--- config.mk ---
export PLATFORM = ihp-sg13g2
export DESIGN_NAME = imm_ext_ctrl_flat
export DESIGN_NICKNAME = d
export VERILOG_FILES = /design/src/rtl/imm_pkg.sv /design/src/rtl/imm_ext_ctrl_if.sv /design/src/rtl/imm_decode.sv /design/src/rtl/imm_ext_ctrl.sv /design/src/flat_wrapper.sv
export SDC_FILE = /design/constraint.sdc
export NUM_CORES = 1
export LEC_CHECK = 0
export ABC_AREA = 1
export BUFFER_PORTS_ARGS = -buffer_cell sg13g2_buf_4
export CORE_MARGIN = 20
export CORE_UTILIZATION = 50
export CTS_BUF_LIST = sg13g2_buf_2
export CTS_CLUSTER_SIZE = 6
export DETAILED_ROUTE_END_ITERATION = 8
export GPL_ROUTABILITY_DRIVEN = 0
export MAX_ROUTING_LAYER = Metal4
export PLACE_DENSITY = 0.74
export SETUP_SLACK_MARGIN = 0.15
export SLEW_MARGIN = 20
export SYNTH_ARGS = -nofsm -noshare
export SYNTH_HDL_FRONTEND = slang
export SYNTH_SLANG_ARGS = --single-unit
--- constraint.sdc ---
create_clock -name clk -period 3.2 [get_ports clk]
set_clock_uncertainty 0.05 [all_clocks]
set_input_delay 0.16 -clock clk [delete_from_list [all_inputs] [get_ports clk]]
set_output_delay 0.16 -clock clk [all_outputs]
set_load 0.01 [all_outputs]
--- src/rtl/imm_pkg.sv ---
// ----------------------------------------------------------------------------
// imm_pkg: shared types and constants for the ID-stage immediate controller.
//   - imm_mode_e : extension mode carried with every result (NONE/SIGN/ZERO/LUI)
//   - state_e    : occupancy of the two-entry output/skid buffer
//   - OP_*       : primary opcode constants (instr[31:26])
//   - entry_t    : one buffered result; grows a branch-target field when
//                  IMM_BRANCH_TARGET_EN is defined
//   - op2mode()  : opcode -> extension mode
// ----------------------------------------------------------------------------
package imm_pkg;

  localparam int DATA_W = 32;  // instruction / immediate width (32 only)
  localparam int DEPTH  = 2;   // output reg + skid reg

  typedef enum logic [1:0] {
    IMM_NONE = 2'b00,
    IMM_SIGN = 2'b01,
    IMM_ZERO = 2'b10,
    IMM_LUI  = 2'b11
  } imm_mode_e;

  typedef enum logic [1:0] {
    ST_EMPTY = 2'd0,
    ST_ONE   = 2'd1,
    ST_TWO   = 2'd2
  } state_e;

  localparam logic [5:0] OP_RTYPE = 6'h00;
  localparam logic [5:0] OP_J     = 6'h02;
  localparam logic [5:0] OP_JAL   = 6'h03;
  localparam logic [5:0] OP_BEQ   = 6'h04;
  localparam logic [5:0] OP_BNE   = 6'h05;
  localparam logic [5:0] OP_ADDI  = 6'h08;
  localparam logic [5:0] OP_ADDIU = 6'h09;
  localparam logic [5:0] OP_SLTI  = 6'h0A;
  localparam logic [5:0] OP_SLTIU = 6'h0B;
  localparam logic [5:0] OP_ANDI  = 6'h0C;
  localparam logic [5:0] OP_ORI   = 6'h0D;
  localparam logic [5:0] OP_XORI  = 6'h0E;
  localparam logic [5:0] OP_LUI   = 6'h0F;
  localparam logic [5:0] OP_LB    = 6'h20;
  localparam logic [5:0] OP_LH    = 6'h21;
  localparam logic [5:0] OP_LW    = 6'h23;
  localparam logic [5:0] OP_LBU   = 6'h24;
  localparam logic [5:0] OP_LHU   = 6'h25;
  localparam logic [5:0] OP_SB    = 6'h28;
  localparam logic [5:0] OP_SH    = 6'h29;
  localparam logic [5:0] OP_SW    = 6'h2B;

  typedef struct packed {
    logic [DATA_W-1:0] imm;
    imm_mode_e         mode;
`ifdef IMM_BRANCH_TARGET_EN
    logic [DATA_W-1:0] br_tgt;
`endif
  } entry_t;

  function automatic imm_mode_e op2mode(input logic [5:0] op);
    case (op)
      OP_BEQ, OP_BNE, OP_ADDI, OP_ADDIU, OP_SLTI, OP_SLTIU,
      OP_LB, OP_LH, OP_LW, OP_LBU, OP_LHU, OP_SB, OP_SH, OP_SW:
        return IMM_SIGN;
      OP_ANDI, OP_ORI, OP_XORI:
        return IMM_ZERO;
      OP_LUI:
        return IMM_LUI;
      default:
        return IMM_NONE;
    endcase
  endfunction

endpackage

--- src/rtl/imm_ext_ctrl_if.sv ---
// ----------------------------------------------------------------------------
// imm_ext_ctrl_if: IF/ID -> controller -> ID/EX handshake bundle.
//   in_valid/in_ready/ifid_out : instruction side (valid/ready)
//   out_valid/out_ready        : result side (valid/ready)
//   imm_out/mode_out/imm_used  : result payload
//   pc_plus4/br_target_out     : only with IMM_BRANCH_TARGET_EN
// modport master = producer/consumer environment, slave = the controller.
// ----------------------------------------------------------------------------
interface imm_ext_ctrl_if;
  import imm_pkg::*;

  logic              in_valid;
  logic              in_ready;
  logic [DATA_W-1:0] ifid_out;
  logic              out_valid;
  logic              out_ready;
  logic [DATA_W-1:0] imm_out;
  logic [1:0]        mode_out;
  logic              imm_used;
`ifdef IMM_BRANCH_TARGET_EN
  logic [DATA_W-1:0] pc_plus4;
  logic [DATA_W-1:0] br_target_out;

  modport master (output in_valid, ifid_out, out_ready, pc_plus4,
                  input  in_ready, out_valid, imm_out, mode_out, imm_used, br_target_out);
  modport slave  (input  in_valid, ifid_out, out_ready, pc_plus4,
                  output in_ready, out_valid, imm_out, mode_out, imm_used, br_target_out);
`else
  modport master (output in_valid, ifid_out, out_ready,
                  input  in_ready, out_valid, imm_out, mode_out, imm_used);
  modport slave  (input  in_valid, ifid_out, out_ready,
                  output in_ready, out_valid, imm_out, mode_out, imm_used);
`endif
endinterface

--- src/rtl/imm_decode.sv ---
// ----------------------------------------------------------------------------
// imm_decode: combinational opcode decode and immediate formation.
//   i_instr    in  32  instruction word
//   i_pc_plus4 in  32  PC+4 of the instruction (IMM_BRANCH_TARGET_EN only)
//   o_entry    out     {imm, mode[, br_tgt]} ready to be buffered
// ----------------------------------------------------------------------------
module imm_decode
  import imm_pkg::*;
(
  input  logic [DATA_W-1:0] i_instr,
`ifdef IMM_BRANCH_TARGET_EN
  input  logic [DATA_W-1:0] i_pc_plus4,
`endif
  output entry_t            o_entry
);

  logic [DATA_W-1:0] w_sext;
  imm_mode_e         w_mode;
  logic              w_unused;

  // rs/rt fields carry no immediate information
  assign w_unused = ^i_instr[25:16];
  assign w_mode   = op2mode(i_instr[31:26]);
  assign w_sext   = {{16{i_instr[15]}}, i_instr[15:0]};

  always_comb begin
    o_entry      = '0;
    o_entry.mode = w_mode;
    case (w_mode)
      IMM_SIGN: o_entry.imm = w_sext;
      IMM_ZERO: o_entry.imm = {16'h0, i_instr[15:0]};
      IMM_LUI:  o_entry.imm = {i_instr[15:0], 16'h0};
      default:  o_entry.imm = '0;
    endcase
`ifdef IMM_BRANCH_TARGET_EN
    // target is formed on entry so only one adder exists, ahead of the buffer
    if (i_instr[31:26] == OP_BEQ || i_instr[31:26] == OP_BNE)
      o_entry.br_tgt = i_pc_plus4 + {w_sext[DATA_W-3:0], 2'b00};
`endif
  end

endmodule

--- src/rtl/imm_ext_ctrl.sv ---
// ----------------------------------------------------------------------------
// imm_ext_ctrl: ID-stage immediate controller with a 2-entry skid buffer.
//   clk    in  rising-edge clock
//   rst_n  in  synchronous reset, active low
//   flush  in  drop every buffered entry and any same-cycle input
//   bus    imm_ext_ctrl_if.slave (valid/ready in, valid/ready out, payload)
// Optional: IMM_BRANCH_TARGET_EN adds pc_plus4 / br_target_out on the bus.
// Result appears one cycle after acceptance; in_ready is a register, so it
// never depends combinationally on out_ready.
// ----------------------------------------------------------------------------
module imm_ext_ctrl
  import imm_pkg::*;
(
  input  logic           clk,
  input  logic           rst_n,
  input  logic           flush,
  imm_ext_ctrl_if.slave  bus
);

  state_e r_state, w_state_nxt;
  entry_t r_out, r_skid, w_dec;
  logic   r_in_ready;
  logic   w_in_xfer, w_out_xfer;
  logic   w_ld_out_dec, w_ld_out_skid, w_ld_skid;

  imm_decode u_dec (
    .i_instr    (bus.ifid_out),
`ifdef IMM_BRANCH_TARGET_EN
    .i_pc_plus4 (bus.pc_plus4),
`endif
    .o_entry    (w_dec)
  );

  assign w_in_xfer  = bus.in_valid  & r_in_ready;
  assign w_out_xfer = bus.out_ready & (r_state != ST_EMPTY);

  always_comb begin
    w_state_nxt   = r_state;
    w_ld_out_dec  = 1'b0;
    w_ld_out_skid = 1'b0;
    w_ld_skid     = 1'b0;
    if (flush) begin
      w_state_nxt = ST_EMPTY;
    end else begin
      case (r_state)
        ST_EMPTY: if (w_in_xfer) begin
          w_state_nxt  = ST_ONE;
          w_ld_out_dec = 1'b1;
        end
        ST_ONE: case ({w_in_xfer, w_out_xfer})
          2'b11: w_ld_out_dec = 1'b1;
          2'b10: begin
            w_ld_skid   = 1'b1;
            w_state_nxt = ST_TWO;
          end
          2'b01: w_state_nxt = ST_EMPTY;
          default: ;
        endcase
        // skid always drains behind the output entry, preserving order
        ST_TWO: if (w_out_xfer) begin
          w_ld_out_skid = 1'b1;
          w_state_nxt   = ST_ONE;
        end
        default: w_state_nxt = ST_EMPTY;
      endcase
    end
  end

  always_ff @(posedge clk) begin
    if (!rst_n) begin
      r_state    <= ST_EMPTY;
      r_in_ready <= 1'b0;
    end else begin
      r_state    <= w_state_nxt;
      r_in_ready <= (w_state_nxt != ST_TWO);
    end
  end

  always_ff @(posedge clk) begin
    if (!rst_n) begin
      r_out  <= '0;
      r_skid <= '0;
    end else begin
      if (w_ld_out_dec)       r_out <= w_dec;
      else if (w_ld_out_skid) r_out <= r_skid;
      if (w_ld_skid)          r_skid <= w_dec;
    end
  end

  assign bus.in_ready  = r_in_ready;
  assign bus.out_valid = (r_state != ST_EMPTY);
  assign bus.imm_out   = r_out.imm;
  assign bus.mode_out  = r_out.mode;
  assign bus.imm_used  = (r_out.mode != IMM_NONE);
`ifdef IMM_BRANCH_TARGET_EN
  assign bus.br_target_out = r_out.br_tgt;
`endif

endmodule

--- src/flat_wrapper.sv ---
// flat-port wrapper written by rule: the top's interface ports become plain ports
module imm_ext_ctrl_flat import imm_pkg::*;
  (clk, rst_n, flush, bus_in_valid, bus_ifid_out, bus_out_ready, bus_in_ready, bus_out_valid, bus_imm_out, bus_mode_out, bus_imm_used);
  imm_ext_ctrl_if bus_i ();
  input  logic clk;
  input  logic rst_n;
  input  logic flush;
  input wire logic [$bits(bus_i.in_valid)-1:0] bus_in_valid;
  input wire logic [$bits(bus_i.ifid_out)-1:0] bus_ifid_out;
  input wire logic [$bits(bus_i.out_ready)-1:0] bus_out_ready;
  output wire logic [$bits(bus_i.in_ready)-1:0] bus_in_ready;
  output wire logic [$bits(bus_i.out_valid)-1:0] bus_out_valid;
  output wire logic [$bits(bus_i.imm_out)-1:0] bus_imm_out;
  output wire logic [$bits(bus_i.mode_out)-1:0] bus_mode_out;
  output wire logic [$bits(bus_i.imm_used)-1:0] bus_imm_used;
  assign bus_i.in_valid = bus_in_valid;
  assign bus_i.ifid_out = bus_ifid_out;
  assign bus_i.out_ready = bus_out_ready;
  assign bus_in_ready = bus_i.in_ready;
  assign bus_out_valid = bus_i.out_valid;
  assign bus_imm_out = bus_i.imm_out;
  assign bus_mode_out = bus_i.mode_out;
  assign bus_imm_used = bus_i.imm_used;
  imm_ext_ctrl u_core (.clk(clk), .rst_n(rst_n), .flush(flush), .bus(bus_i));
endmodule
# Yosys cells after proc, flatten, opt, wreduce, memory -nomap -nowiden
# Memory sizes are Yosys's and may differ from the RTL's.
# Cells that the tools add are included.
[word_totals] regBits=71 latchBits=0 ram_bits=0 rom_bits=128 input_bits=37 out_inout_bits=37 wordCells=40 n_memories=1
[op_classes] n_addsub=0 multipliers=0 div=0 n_lt_le_gt_ge=0 n_eq_ne=9 shifts=0 mux=18 n_bitwise=2 n_reduce_logical=4
[memory_table] name="(name not given)" depth=64 width=2 rd=1 rd_ports_with_merged_regs=0 wr=0 line="imm_pkg.sv:59" source="case (op)"
[op_table] op="$pmux 32 s3" n=1
[op_table] op="$mux 34" n=2
[op_table] op="$eq 2x2->1 const B" n=5
[op_table] op="$mux 1" n=9
[op_table] op="$eq 2x1->1 const B" n=3
[op_table] op="$mux 2" n=3
[op_table] op="$pmux 2 s3" n=1
[op_table] op="$reduce_bool 2->1" n=3
[op_table] op="$pmux 2 s2" n=1
[op_table] op="$and 1x1->1" n=2
[op_table] op="$logic_not 2->1" n=1
[op_table] op="$ne 2x2->1 const B" n=1
[op_table] op="$pmux 1 s2" n=1

# Longest topological paths before layout
# Gate-level depths: netlist of the first run.
[logic_depth] ltp_word=7 depth_mapped=11 depth_no_buf=9

# Cells and area by module
# A second synthesis of the first run with hierarchy kept.
[hier_totals] cells_unflattened=536 hier_area_um2=7491.6
[by_module_without_submodules] module="imm_ext_ctrl" instances=1 cells_each=443 area_each_um2=6640.7 seq_area_each_um2=3478.2
[by_module_without_submodules] module="imm_decode" instances=1 cells_each=93 area_each_um2=851.0 seq_area_each_um2=0.0

# Least setup slack after synthesis of the first run
# OpenSTA, ideal clock, no wires.
[synth_timing] path_type="reg-to-reg" start="reg u_core.r_in_ready (netlist: u_core.bus.in_ready)" end="reg u_core.r_out, in the netlist u_core.bus.imm_out[26]" setup_ns=0.120 arrival_time_ns=0.974 t_required_ns=3.030 slack_ns=2.056 path_stages_with_launch=7 n_path_buf=1 period_less_slack_ns=1.144 path_cell_list="dfrbpq_1 > nand2_2 > nor4_2 > buf_8 > a21oi_2 > a21oi_2 > nor2b_1"
[synth_via] elab_chain_cells=6 elab_cells_between_ends=8 classes_between="1 x eq/ne; 5 x mux; 1 x bitwise; 1 x reduce/logical"
[synth_rtl] element="start: declaration" line="imm_ext_ctrl.sv:22" source="logic r_in_ready;"
[synth_rtl] element="start signal: assignment" line="imm_ext_ctrl.sv:75" source="r_in_ready <= (w_state_nxt != ST_TWO);"
[synth_rtl] element="$and 1x1->1 (*)" line="imm_ext_ctrl.sv:34" source="assign w_in_xfer = bus.in_valid & r_in_ready;"
[synth_rtl] element="$eq 2x2->1" line="imm_ext_ctrl.sv:50" source="ST_ONE: case ({w_in_xfer, w_out_xfer})"
[synth_rtl] element="$mux 1" line="imm_ext_ctrl.sv:50"
[synth_rtl] element="$pmux 1 s2 (*)" line="imm_ext_ctrl.sv:45" source="case (r_state)"
[synth_rtl] element="$mux 1 (*)" line="imm_ext_ctrl.sv:42" source="if (flush) begin"
[synth_rtl] element="$mux 34 or $reduce_bool 2->1 (tied branches)"
[synth_rtl] element="end signal: assignment" line="imm_ext_ctrl.sv:84" source="if (w_ld_out_dec) r_out <= w_dec;"
[synth_rtl] element="end signal: assignment" line="imm_ext_ctrl.sv:85" source="else if (w_ld_out_skid) r_out <= r_skid;"
[synth_rtl] element="end: declaration" line="imm_ext_ctrl.sv:21" source="entry_t r_out, r_skid, w_dec;"
# Mark *: on every way between the ends. The rest lies on a longest branch, timed or not.
# A chain may end at the register's enable or synchronous reset.

# Final worst setup path of the first run
[layout_timing] start="reg u_core.r_state[0]" end="reg u_core.r_skid[13] (netlist bit)"
[layout_via] elab_chain_cells=6 elab_cells_between_ends=7 classes_between="2 x eq/ne; 3 x mux; 1 x bitwise; 1 x reduce/logical"
[layout_rtl] element="start: declaration" line="imm_ext_ctrl.sv:20" source="state_e r_state, w_state_nxt;"
[layout_rtl] element="start signal: assignment" line="imm_ext_ctrl.sv:74" source="r_state <= w_state_nxt;"
[layout_rtl] element="$reduce_bool 2->1" line="imm_ext_ctrl.sv:35" source="assign w_out_xfer = bus.out_ready & (r_state != ST_EMPTY);"
[layout_rtl] element="$and 1x1->1" line="imm_ext_ctrl.sv:35"
[layout_rtl] element="$eq 2x2->1" line="imm_ext_ctrl.sv:50"
[layout_rtl] element="$mux 1" line="imm_ext_ctrl.sv:50"
[layout_rtl] element="$mux 1 (*)" line="imm_ext_ctrl.sv:45"
[layout_rtl] element="$mux 1 (*)" line="imm_ext_ctrl.sv:42"
[layout_rtl] element="end signal: assignment" line="imm_ext_ctrl.sv:86" source="if (w_ld_skid) r_skid <= w_dec;"
[layout_rtl] element="end: declaration" line="imm_ext_ctrl.sv:21"
# Marks and branches as above.

==> results of run 1 <==
## worst paths after layout
check | depth (start not counted) | endpoint | slack (ps)
setup / recovery | 9 | u_core.r_skid[13] | 1500
hold / removal | 3 | u_core.r_state[1] | 60
setup reg to reg | 9 | u_core.r_skid[13] | 1500
hold reg to reg | 2 | u_core.r_skid[1] | 260
## power breakdown
part / switching [mW] / internal (mW)
clock: 0.202 / 0.112
sequential: 0.00876 / 1.22
combinational: 0.0836 / 0.0743
total: 0.295 / 1.40
## registers in the layout, indices dropped and copies added, names as in the netlist
name                 cells
u_core.bus.imm_out      32
u_core.bus.in_ready      1
u_core.bus.mode_out      2
u_core.r_skid           34
u_core.r_state           2
## cells in the final DEF (no fill, tap or decap), types with 2 or more instances in the layout
master,synthesis,layout
a21oi_1,49,49
a21oi_2,22,22
and2_1,2,2
buf_1,13,43
buf_2,13,17
buf_4,2,63
dfrbpq_1,71,71
dlygate4sd3_1,0,17
inv_1,8,17
inv_2,4,4
nand2_1,105,105
nand2_2,5,5
nand3_1,36,36
nor2_1,53,53
nor2b_1,16,16
nor3_2,2,2
o21ai_1,34,34
tiehi,1,71
## timing repair
| action | 4_1_cts | 5_1_grt |
|---|---|---|
| endpoints found under the hold margin | 33 | 0 |
| hold buffers | 17 | 0 |
| resized for setup | 0 | 0 |
## cell families (layout without fill, tap and decap cells)
logic type | Yosys count | in the layout | synth area share (%)
compound gates | 106 | 106 | 15.9
buf+inv | 45 | 162 | 6.17
flops | 71 | 71 | 51.2
other cells | 1 | 71 | 0.107
simple gates | 226 | 226 | 26.6
## Yosys cell counts
cell and instances:
nand2_1 105, nor4_1 1, buf_4 2, and2_1 2, inv_4 1, nor3_2 2, a21oi_1 49, nand3_1 36
nor2b_2 1, buf_8 4, inv_2 4, buf_1 13, o21ai_1 34, or2_1 1, nor3_1 1, a21oi_2 22
buf_2 13, nand2_2 5, nor2b_1 16, nor4_2 1, tiehi 1, nor2_1 53, inv_1 8, a22oi_1 1
nand4_1 1, nor2_2 1, dfrbpq_1 71
## cell type report
cell class                      instances  area, um2  area share [%]
Clock buffer                           17        154            1.78
Clock inverter                          9       49.0           0.565
Inverter                               13       83.5           0.962
Multi-Input combinational cell        332       2890            33.3
Sequential cell                        71       3480            40.1
Tie cell                               71        515            5.94
Timing Repair Buffer                  123       1500            17.3
## metrics by stage
step	hold slack (ps)	std cells	power [mW]
floorplan	170	519	1.33
global placement	226	593	1.39
detailed placement	240	593	1.39
CTS	46.4	636	1.71
global route	20.0	636	1.76
finish	60.4	636	1.70
## layer usage
metal / GRT usage, % / vias to the layer above / share of wire [%]
Metal1: - / 1829 / -
Metal2: 20.5 / 1486 / 56
Metal3: 11.6 / 64 / 42
Metal4: 0.151 / 0 / 2.6
Metal5: - / - / 0
## critical path, delay by kind of cell (launching register included)
kind / cells / cell delay, ps
AOI/OAI and AO/OA: 2 / 170
buffers and inverters: 5 / 760
DFF: 1 / 230
and+or+nand+nor: 2 / 380
==> flow_summary_export.csv, run 1 <==
group,metric,value,unit
placement,dp_slack,1540,ps
cells_and_area,n_fill_cell,715,
synth,syn-cell-area,6800,um2
global_routing,grt_max_degree,17,
worst_hold_path,worstHoldStart,"rst_n",
timing,setup_viol,0,
floorplan,coreArea,13200,um2
floorplan,die_height,157,um
routing,postRouteAntennaNets,0,
cts,clk_pin_slew,60,ps
placement,io_buffers,63,
routing,drt-initial-drc-count,248,
floorplan,taps,0,
synth,yosys.cell_types.count,27,
routing,drc_errors,0,
global_routing,first_global_vias,3484,
cts,cts-htree-levels,4,
cts,postCtsSetupBuffers,0,
floorplan,die_x,157,um
worst_setup_path,cpMostUsedCell,"buf_1",
power,ir_drop,3.30,mV
synth,ys_warn_count,1,
timing,maxSlewViolCount,0,
timing,drv_fanout,1,
routing,metal4_wirelength,354,um
worst_setup_path,crit_start,"u_core.r_state[0]",
global_routing,grt.overflow.total,0,
worst_setup_path,worst_path_max_delay_cell,"nand3_1",
synth,synthCells,449,
cells_and_area,synthToLayoutAreaGrowth,27.7,%
synth,synth_area_leader_cell,"dfrbpq_1",
floorplan,initial_core_util,51.6,%
worst_setup_path,path_cells,"inv_2, nor2_1, nand3_1, inv_2, buf_1, buf_1, buf_1, o21ai_1, a21oi_1",
synth,syn_avg_cell_area,15.1,um2
routing,drtPass1Iterations,4,
run_status,violations,"fanout limit",
cts,cts_buffers,17,
job,drv_cap,0,
timing,grt_setup_unrepaired,"false",
placement,dpl_cell_area,8200,um2
worst_setup_path,path_class,"reg2reg",
global_routing,grt_antenna_before_repair,0,
cts,cts-root-buf,"buf_2",
routing,wl_metal3,5650,um
cts,cts_tree,"built",
timing,timing.fmax,587,MHz
floorplan,die_area,24500,um2
cells_and_area,num_antenna_cells,0,
routing,vias,3379,
cells_and_area,fin_nets,666,
worst_setup_path,cpPeakStageDelay,250,ps
timing,worst_slack,1500,ps
synth,ys_seq_area_share,51.2,%
power,power_density,196,nW/um2
synth,ys_ff_latch,71,
timing,period_share,53.2,%
routing,detail_route.wirelength,13500,um
worst_setup_path,endpoint_kind,"flip-flop",
timing,hold_viol_final,0,
cts,clkSinkCount,71,
timing,tns,0,ps
floorplan,io_pins,74,
global_routing,grt_usage,10.8,%
routing,wl_metal2,7530,um
worst_setup_path,r2r_start,"u_core.r_state[0]",
cells_and_area,final_area,8680,um2
worst_setup_path,worstPathArrival,1850,ps
synth,synth_top_area_share,51.2,%
cts,insertion_delay,330,ps
routing,routedWlPerCell,21.3,um
timing,min_period,1700,ps
global_routing,grt_pass1_wl,21700,um
cts,cts_max_path_buffers,2,
synth,netlist_top_cells_area,"dfrbpq_1 51%, nand2_1 11%, a21oi_1 6.5%",
placement,hpwlAfterDp,10500,um
routing,viasPerCell,5.31,
power,leakage,322,nW
worst_setup_path,cp_data_required_time,3350,ps
timing,slew_headroom,85.6,%
timing,tightest_slew,361,ps
cells_and_area,layout-drive-gt1-share,18.4,%
worst_setup_path,start_kind,"flip-flop",
run_status,status,"finished with violations",
cells_and_area,fin_util,65.9,%
worst_hold_path,hold_class,"in2reg",
worst_setup_path,crit_fanout,8,
floorplan,row_count,30,
Power figures use the tool's default switching activity.
==> run 2, diff against run 1 <==
==> constraint.sdc (replaced) <==
create_clock -name clk -period 1.6 [get_ports clk]
set_clock_uncertainty 0.05 [all_clocks]
set_input_delay 0.08 -clock clk [delete_from_list [all_inputs] [get_ports clk]]
set_output_delay 0.08 -clock clk [all_outputs]
set_load 0.01 [all_outputs]
==> run 2 against run 1 <==
The run still ends with fanout limit unresolved. Maximum frequency is 27% higher. Global-route usage is 0.40 points higher. Setup slack got worse by 1200 ps. Via count increased by 2.1%. Register-to-register slack worse by 1200 ps. Highest routed layer unchanged.
==> flow_summary_export.csv, run 2 (synthesis gave the netlist of run 1 again) <==
group,metric,value,unit
timing,tightest_slew,281,ps
worst_setup_path,crit_fanout,8,
timing,tns,0,ps
floorplan,die_height,157,um
worst_setup_path,cp_data_required_time,1760,ps
routing,wl_metal2,7450,um
global_routing,first_global_vias,3554,
global_routing,grt_antenna_before_repair,0,
floorplan,coreArea,13200,um2
floorplan,die_x,157,um
cts,cts-htree-levels,4,
floorplan,die_area,24500,um2
floorplan,row_count,30,
job,drv_cap,0,
timing,setup_viol,0,
power,power_density,387,nW/um2
global_routing,grt_max_degree,17,
routing,routedWlPerCell,21.7,um
power,power.internal,2.82,mW
worst_hold_path,hold_class,"in2reg",
cells_and_area,regMostFlops,"u_core.r_skid",
floorplan,taps,0,
global_routing,grt.overflow.total,0,
power,p_sw,592,uW
cells_and_area,fin_nets,676,
cells_and_area,layout-drive-gt1-share,19.2,%
timing,period_share,84.0,%
timing,min_period,1340,ps
placement,io_buffers,63,
timing,slew_headroom,88.8,%
routing,detail_route.wirelength,14000,um
floorplan,io_pins,74,
routing,drc_errors,0,
routing,wl_metal3,6090,um
cells_and_area,multi_input_comb_area,2890,um2
worst_setup_path,endpoint_kind,"flip-flop",
cts,cts_tree,"built",
routing,drt-initial-drc-count,196,
power,p_comb_share,9.6,%
timing,hold_viol_final,0,
power,switching_share,17.4,%
cells_and_area,regArea,3480,um2
cts,cts-root-buf,"buf_2",
cells_and_area,fin_util,66.9,%
global_routing,grt_pass1_wl,22200,um
timing,grt_setup_unrepaired,"false",
global_routing,grt_usage,11.2,%
floorplan,initial_core_util,51.6,%
cts,cts_buffers,17,
routing,top_layer_used,"Metal4",
cells_and_area,n_fill_cell,688,
run_status,status,"finished with violations",
cells_and_area,num_antenna_cells,0,
routing,vias,3451,
cts,clk_pin_slew,60,ps
cells_and_area,synthToLayoutAreaGrowth,29.7,%
cells_and_area,final_common_cell,"nand2_1",
cts,cts_max_path_buffers,2,
routing,metal4_wirelength,476,um
routing,postRouteAntennaNets,0,
timing,timing.fmax,744,MHz
routing,drtPass1Iterations,4,
cells_and_area,layout_common_cells,"105 x nand2_1, 71 x dfrbpq_1, 71 x tiehi, 63 x buf_4, 53 x nor2_1",
worst_setup_path,start_kind,"flip-flop",
cts,clkSinkCount,71,
power,leakage,316,nW
timing,drv_fanout,1,
placement,hpwlAfterDp,10700,um
cts,insertion_delay,340,ps
power,seq_power_share,72.0,%
power,ir_drop,5.38,mV
worst_setup_path,path_class,"reg2reg",
routing,viasPerCell,5.34,
power,clkPwrFrac,18.4,%
timing,maxSlewViolCount,0,
run_status,violations,"fanout limit",
worst_setup_path,worstPathArrival,1510,ps
cells_and_area,largest_reg_flops,34,
==> run 2: cell types whose count changed in the layout (fill, tap and decap cells not counted), sizes merged <==
cell         before  now
dlygate4sd3      17   21
buf             123  129
==> run 2: area by class of cell <==
class / count / share of cell area [%]
Clock buffer: 17 / 1.75
Clock inverter: 9 / 0.556
Inverter: 13 / 0.947
Multi-Input combinational cell: 332 / 32.8
Sequential cell: 71 / 39.5
Tie cell: 71 / 5.85
Timing Repair Buffer: 133 / 18.6
==> run 2: repair_timing <==
item                                    CTS  global route
hold buffers                             21             0
endpoints found under the setup margin    0            20
resized for setup                         0             1
hold endpoints to repair                 57             0
setup buffers                             0             2
==> run 2: routing by layer <==
| layer | global-route usage, % | up-vias |
|---|---|---|
| Metal1 | - | 1849 |
| Metal2 | 21.7 | 1520 |
| Metal3 | 11.7 | 82 |
| Metal4 | 0.0946 | 0 |
| Metal5 | - | - |
==> run 2: worst paths after layout <==
| check | slack (ps) | endpoint | startpoint | depth (start not counted) |
|---|---|---|---|---|
| setup reg to reg | 260 | u_core.bus.imm_out[13] | u_core.r_state[0] | 6 |
| hold / removal | 100 | u_core.bus.imm_out[22] | bus_in_valid | 6 |
| setup / recovery | 260 | u_core.bus.imm_out[13] | u_core.r_state[0] | 6 |
| hold reg to reg | 260 | u_core.r_skid[1] | u_core.r_skid[1] | 2 |
==> run 2: power by group through the flow <==
stage	Combinational [mW]	Sequential, mW	Clock [mW]
3_3_place_gp	0.284	2.50	0
4_1_cts	0.324	2.45	0.649
5_1_grt	0.360	2.45	0.732
6_report	0.327	2.46	0.627
3_5_place_dp	0.290	2.50	0
2_1_floorplan	0.157	2.50	0
==> run 2: worst max-delay path, stage by stage, from the launching register on <==
cell and delay [ps]:
dfrbpq_1 220, inv_2 40, nor2_1 60, nor4_2 230
buf_1 280, buf_1 230, a21oi_1 110
==> run 2: metrics by stage <==
step / cell area [um2] / worst slack (ps) / power [mW] / hold slack, ps / std cells
floorplan: 7300 / 456 / 2.66 / 90.5 / 519
global placement: 8250 / 271 / 2.78 / 189 / 597
detailed placement: 8250 / 228 / 2.79 / 194 / 597
CTS: 8790 / 204 / 3.43 / 67.5 / 644
global route: 8810 / 185 / 3.54 / 51.7 / 646
finish: 8810 / 256 / 3.41 / 96.7 / 646
==> run 3, diff against run 2 <==
--- a/config.mk
+++ b/config.mk
@@ -14,7 +14,7 @@
 export DETAILED_ROUTE_END_ITERATION = 8
 export GPL_ROUTABILITY_DRIVEN = 0
 export MAX_ROUTING_LAYER = Metal4
-export PLACE_DENSITY = 0.74
+export PLACE_DENSITY = 0.77
 export SETUP_SLACK_MARGIN = 0.15
 export SLEW_MARGIN = 20
 export SYNTH_ARGS = -nofsm -noshare
==> constraint.sdc (replaced) <==
create_clock -name clk -period 1.2 [get_ports clk]
set_clock_uncertainty 0.05 [all_clocks]
set_input_delay 0.06 -clock clk [delete_from_list [all_inputs] [get_ports clk]]
set_output_delay 0.06 -clock clk [all_outputs]
set_load 0.01 [all_outputs]
==> run 3 against run 2 <==
Largest cell class unchanged. Core utilization increased by 7.0 points. Clock power rose by 35%. Wire length rose by 11%. Maximum frequency grew 15%. Critical path type unchanged. Highest routed layer unchanged. The run still ends with fanout limit unresolved. Non-clock buffer count is 31 higher.
==> flow_summary_export.csv, run 3 (synthesis gave the netlist of run 1 again) <==
group,metric,value,unit
cells_and_area,regArea,3480,um2
global_routing,grt_antenna_before_repair,0,
cells_and_area,fin_nets,707,
cts,cts_buffers,17,
run_status,status,"finished with violations",
timing,worst_slack,33.9,ps
timing,maxSlewViolCount,0,
placement,io_buffers,63,
global_routing,grt.overflow.total,0,
floorplan,initial_core_util,51.6,%
cells_and_area,synthToLayoutAreaGrowth,43.3,%
routing,vias,3695,
routing,metal4_wirelength,764,um
cells_and_area,stdcell_count,677,
cells_and_area,layout-drive-gt1-share,27.9,%
cells_and_area,n_fill_cell,592,
routing,routedWlPerCell,23.0,um
cells_and_area,final_common_cell,"nand2_1",
worst_setup_path,cp-endpoint,"u_core.bus.imm_out[18]",
worst_setup_path,worstPathArrival,1320,ps
cells_and_area,largest_reg_flops,34,
global_routing,grt_pass1_wl,24000,um
routing,drtPass1Iterations,5,
power,ir_drop,15.0,mV
run_status,violations,"fanout limit",
routing,wl_metal3,6150,um
cells_and_area,multi_input_comb_area,3010,um2
global_routing,grt_usage,11.9,%
cts,hold_buffers,21,
worst_setup_path,path_cells,"inv_2, nor2_2, nor4_2, buf_2, buf_8, buf_8, a21oi_1, a21oi_1, nor2b_1",
cts,cts_max_path_buffers,2,
routing,postRouteAntennaNets,0,
cts,clk_pin_slew,60,ps
cts,cts-root-buf,"buf_2",
placement,place_inst,607,
worst_setup_path,endpoint_kind,"flip-flop",
worst_setup_path,crit_fanout,5,
power,leakage,290,nW
floorplan,coreArea,13200,um2
placement,hpwlAfterDp,10600,um
timing,min_period,1170,ps
floorplan,die_x,157,um
timing,hold_viol_final,0,
routing,drt-initial-drc-count,177,
timing,drv_fanout,1,
floorplan,die_height,157,um
placement,dp_slack,-36.4,ps
worst_hold_path,hold_class,"in2reg",
worst_setup_path,worst_path_max_delay_cell,"dfrbpq_2",
cells_and_area,layout_common_cells,"96 x nand2_1, 71 x tiehi, 70 x buf_4, 68 x dfrbpq_1, 51 x nor2_1",
timing,timing.fmax,858,MHz
cts,insertion_delay,320,ps
job,drv_cap,0,
cts,clkSinkCount,71,
floorplan,die_area,24500,um2
global_routing,grt_max_degree,17,
cells_and_area,num_antenna_cells,0,
timing,tightest_slew,269,ps
routing,drc_errors,0,
worst_setup_path,worst_r2r_endpoint,"u_core.bus.imm_out[18]",
power,power_density,475,nW/um2
floorplan,io_pins,74,
floorplan,row_count,30,
global_routing,first_global_vias,3758,
worst_setup_path,rr_worst_depth,9,
worst_setup_path,cpPeakStageDelay,210,ps
worst_setup_path,cp_data_required_time,1350,ps
routing,wl_metal2,8630,um
timing,setup_viol,0,
cells_and_area,regMostFlops,"u_core.r_skid",
worst_setup_path,crit_start,"u_core.r_state[0]",
cts,cts_tree,"built",
cts,cts-htree-levels,4,
timing,slew_headroom,89.3,%
worst_setup_path,path_class,"reg2reg",
worst_setup_path,start_kind,"flip-flop",
worst_setup_path,r2r_slack,30,ps
floorplan,taps,0,
worst_setup_path,r2r_start,"u_core.r_state[0]",
routing,detail_route.wirelength,15500,um
routing,viasPerCell,5.46,
cells_and_area,fin_util,73.9,%
timing,period_share,97.2,%
timing,grt_setup_unrepaired,"true",
run 3: changes by cell type in the layout (fill, tap and decap cells not counted), moves of 4 or more:
| cell | before | now |
|---|---|---|
| nor2b_1 | 16 | 11 |
| nor2b_2 | 1 | 6 |
| a21oi_1 | 49 | 38 |
| buf_8 | 1 | 22 |
| buf_1 | 42 | 38 |
| buf_16 | 0 | 4 |
| a21oi_2 | 22 | 33 |
| nand2_2 | 5 | 14 |
| buf_4 | 63 | 70 |
| nand2_1 | 105 | 96 |
run 3: repair_timing:
item | 4_1_cts | 5_1_grt
endpoints found under the setup margin | 70 | 71
pin swaps | 7 | 11
resized for setup | 67 | 42
hold endpoints to repair | 62 | 1
setup buffers | 14 | 9
run 3: critical path, delay by kind of cell (launching register included):
family | cells | cell delay (ps)
AO/OA/AOI/OAI | 2 | 130
buffers and inverters | 4 | 340
flip-flops | 1 | 210
AND/OR/NAND/NOR | 3 | 320
run 3: worst min path at each step:
| stage | cells after the start | from | slack (ps) | endpoint |
|---|---|---|---|---|
| floorplan | 1 | flush | 70 | u_core.r_state[0] |
| global placement | 2 | flush | 170 | u_core.r_state[0] |
| detailed placement | 2 | flush | 170 | u_core.r_state[0] |
| CTS | 4 | bus_out_ready | 20 | u_core.r_state[0] |
| global route | 4 | bus_out_ready | -8 | u_core.r_state[0] |
| finish | 5 | bus_in_valid | 30 | u_core.r_state[0] |
run 3: stage by stage:
step / total power [mW] / TNS [ps] / hold slack [ps] / cell area (um2)
after CTS: 4.61 / 0 / 21.9 / 9390
after floorplan: 3.55 / 0 / 70.5 / 7310
after detailed placement: 3.72 / -117 / 173 / 8350
after global placement: 3.72 / 0 / 173 / 8350
final: 4.62 / 0 / 29.7 / 9740
after global routing: 4.79 / -9.83 / -8.00 / 9740
run 3: area by class of cell:
type                    instances  share of cell area [%]
inverters                      13                    1.12
tie cells                      71                    5.29
repair buffers                164                    24.8
clock inverters                 9                   0.503
clock buffers                  17                    1.58
flip-flops and latches         71                    35.8
multi-input cells             332                    30.9
run 3: layer usage:
metal,vias up,share of wire (%),track usage [%]
Metal5,-,0,-
Metal1,1919,-,-
Metal2,1639,56,23.3
Metal3,137,40,12.3
Metal4,0,4.9,0.151
run 3: where the power goes:
part / internal (mW) / switching, mW
clock: 0.298 / 0.549
combinational: 0.253 / 0.250
sequential: 3.25 / 0.0245
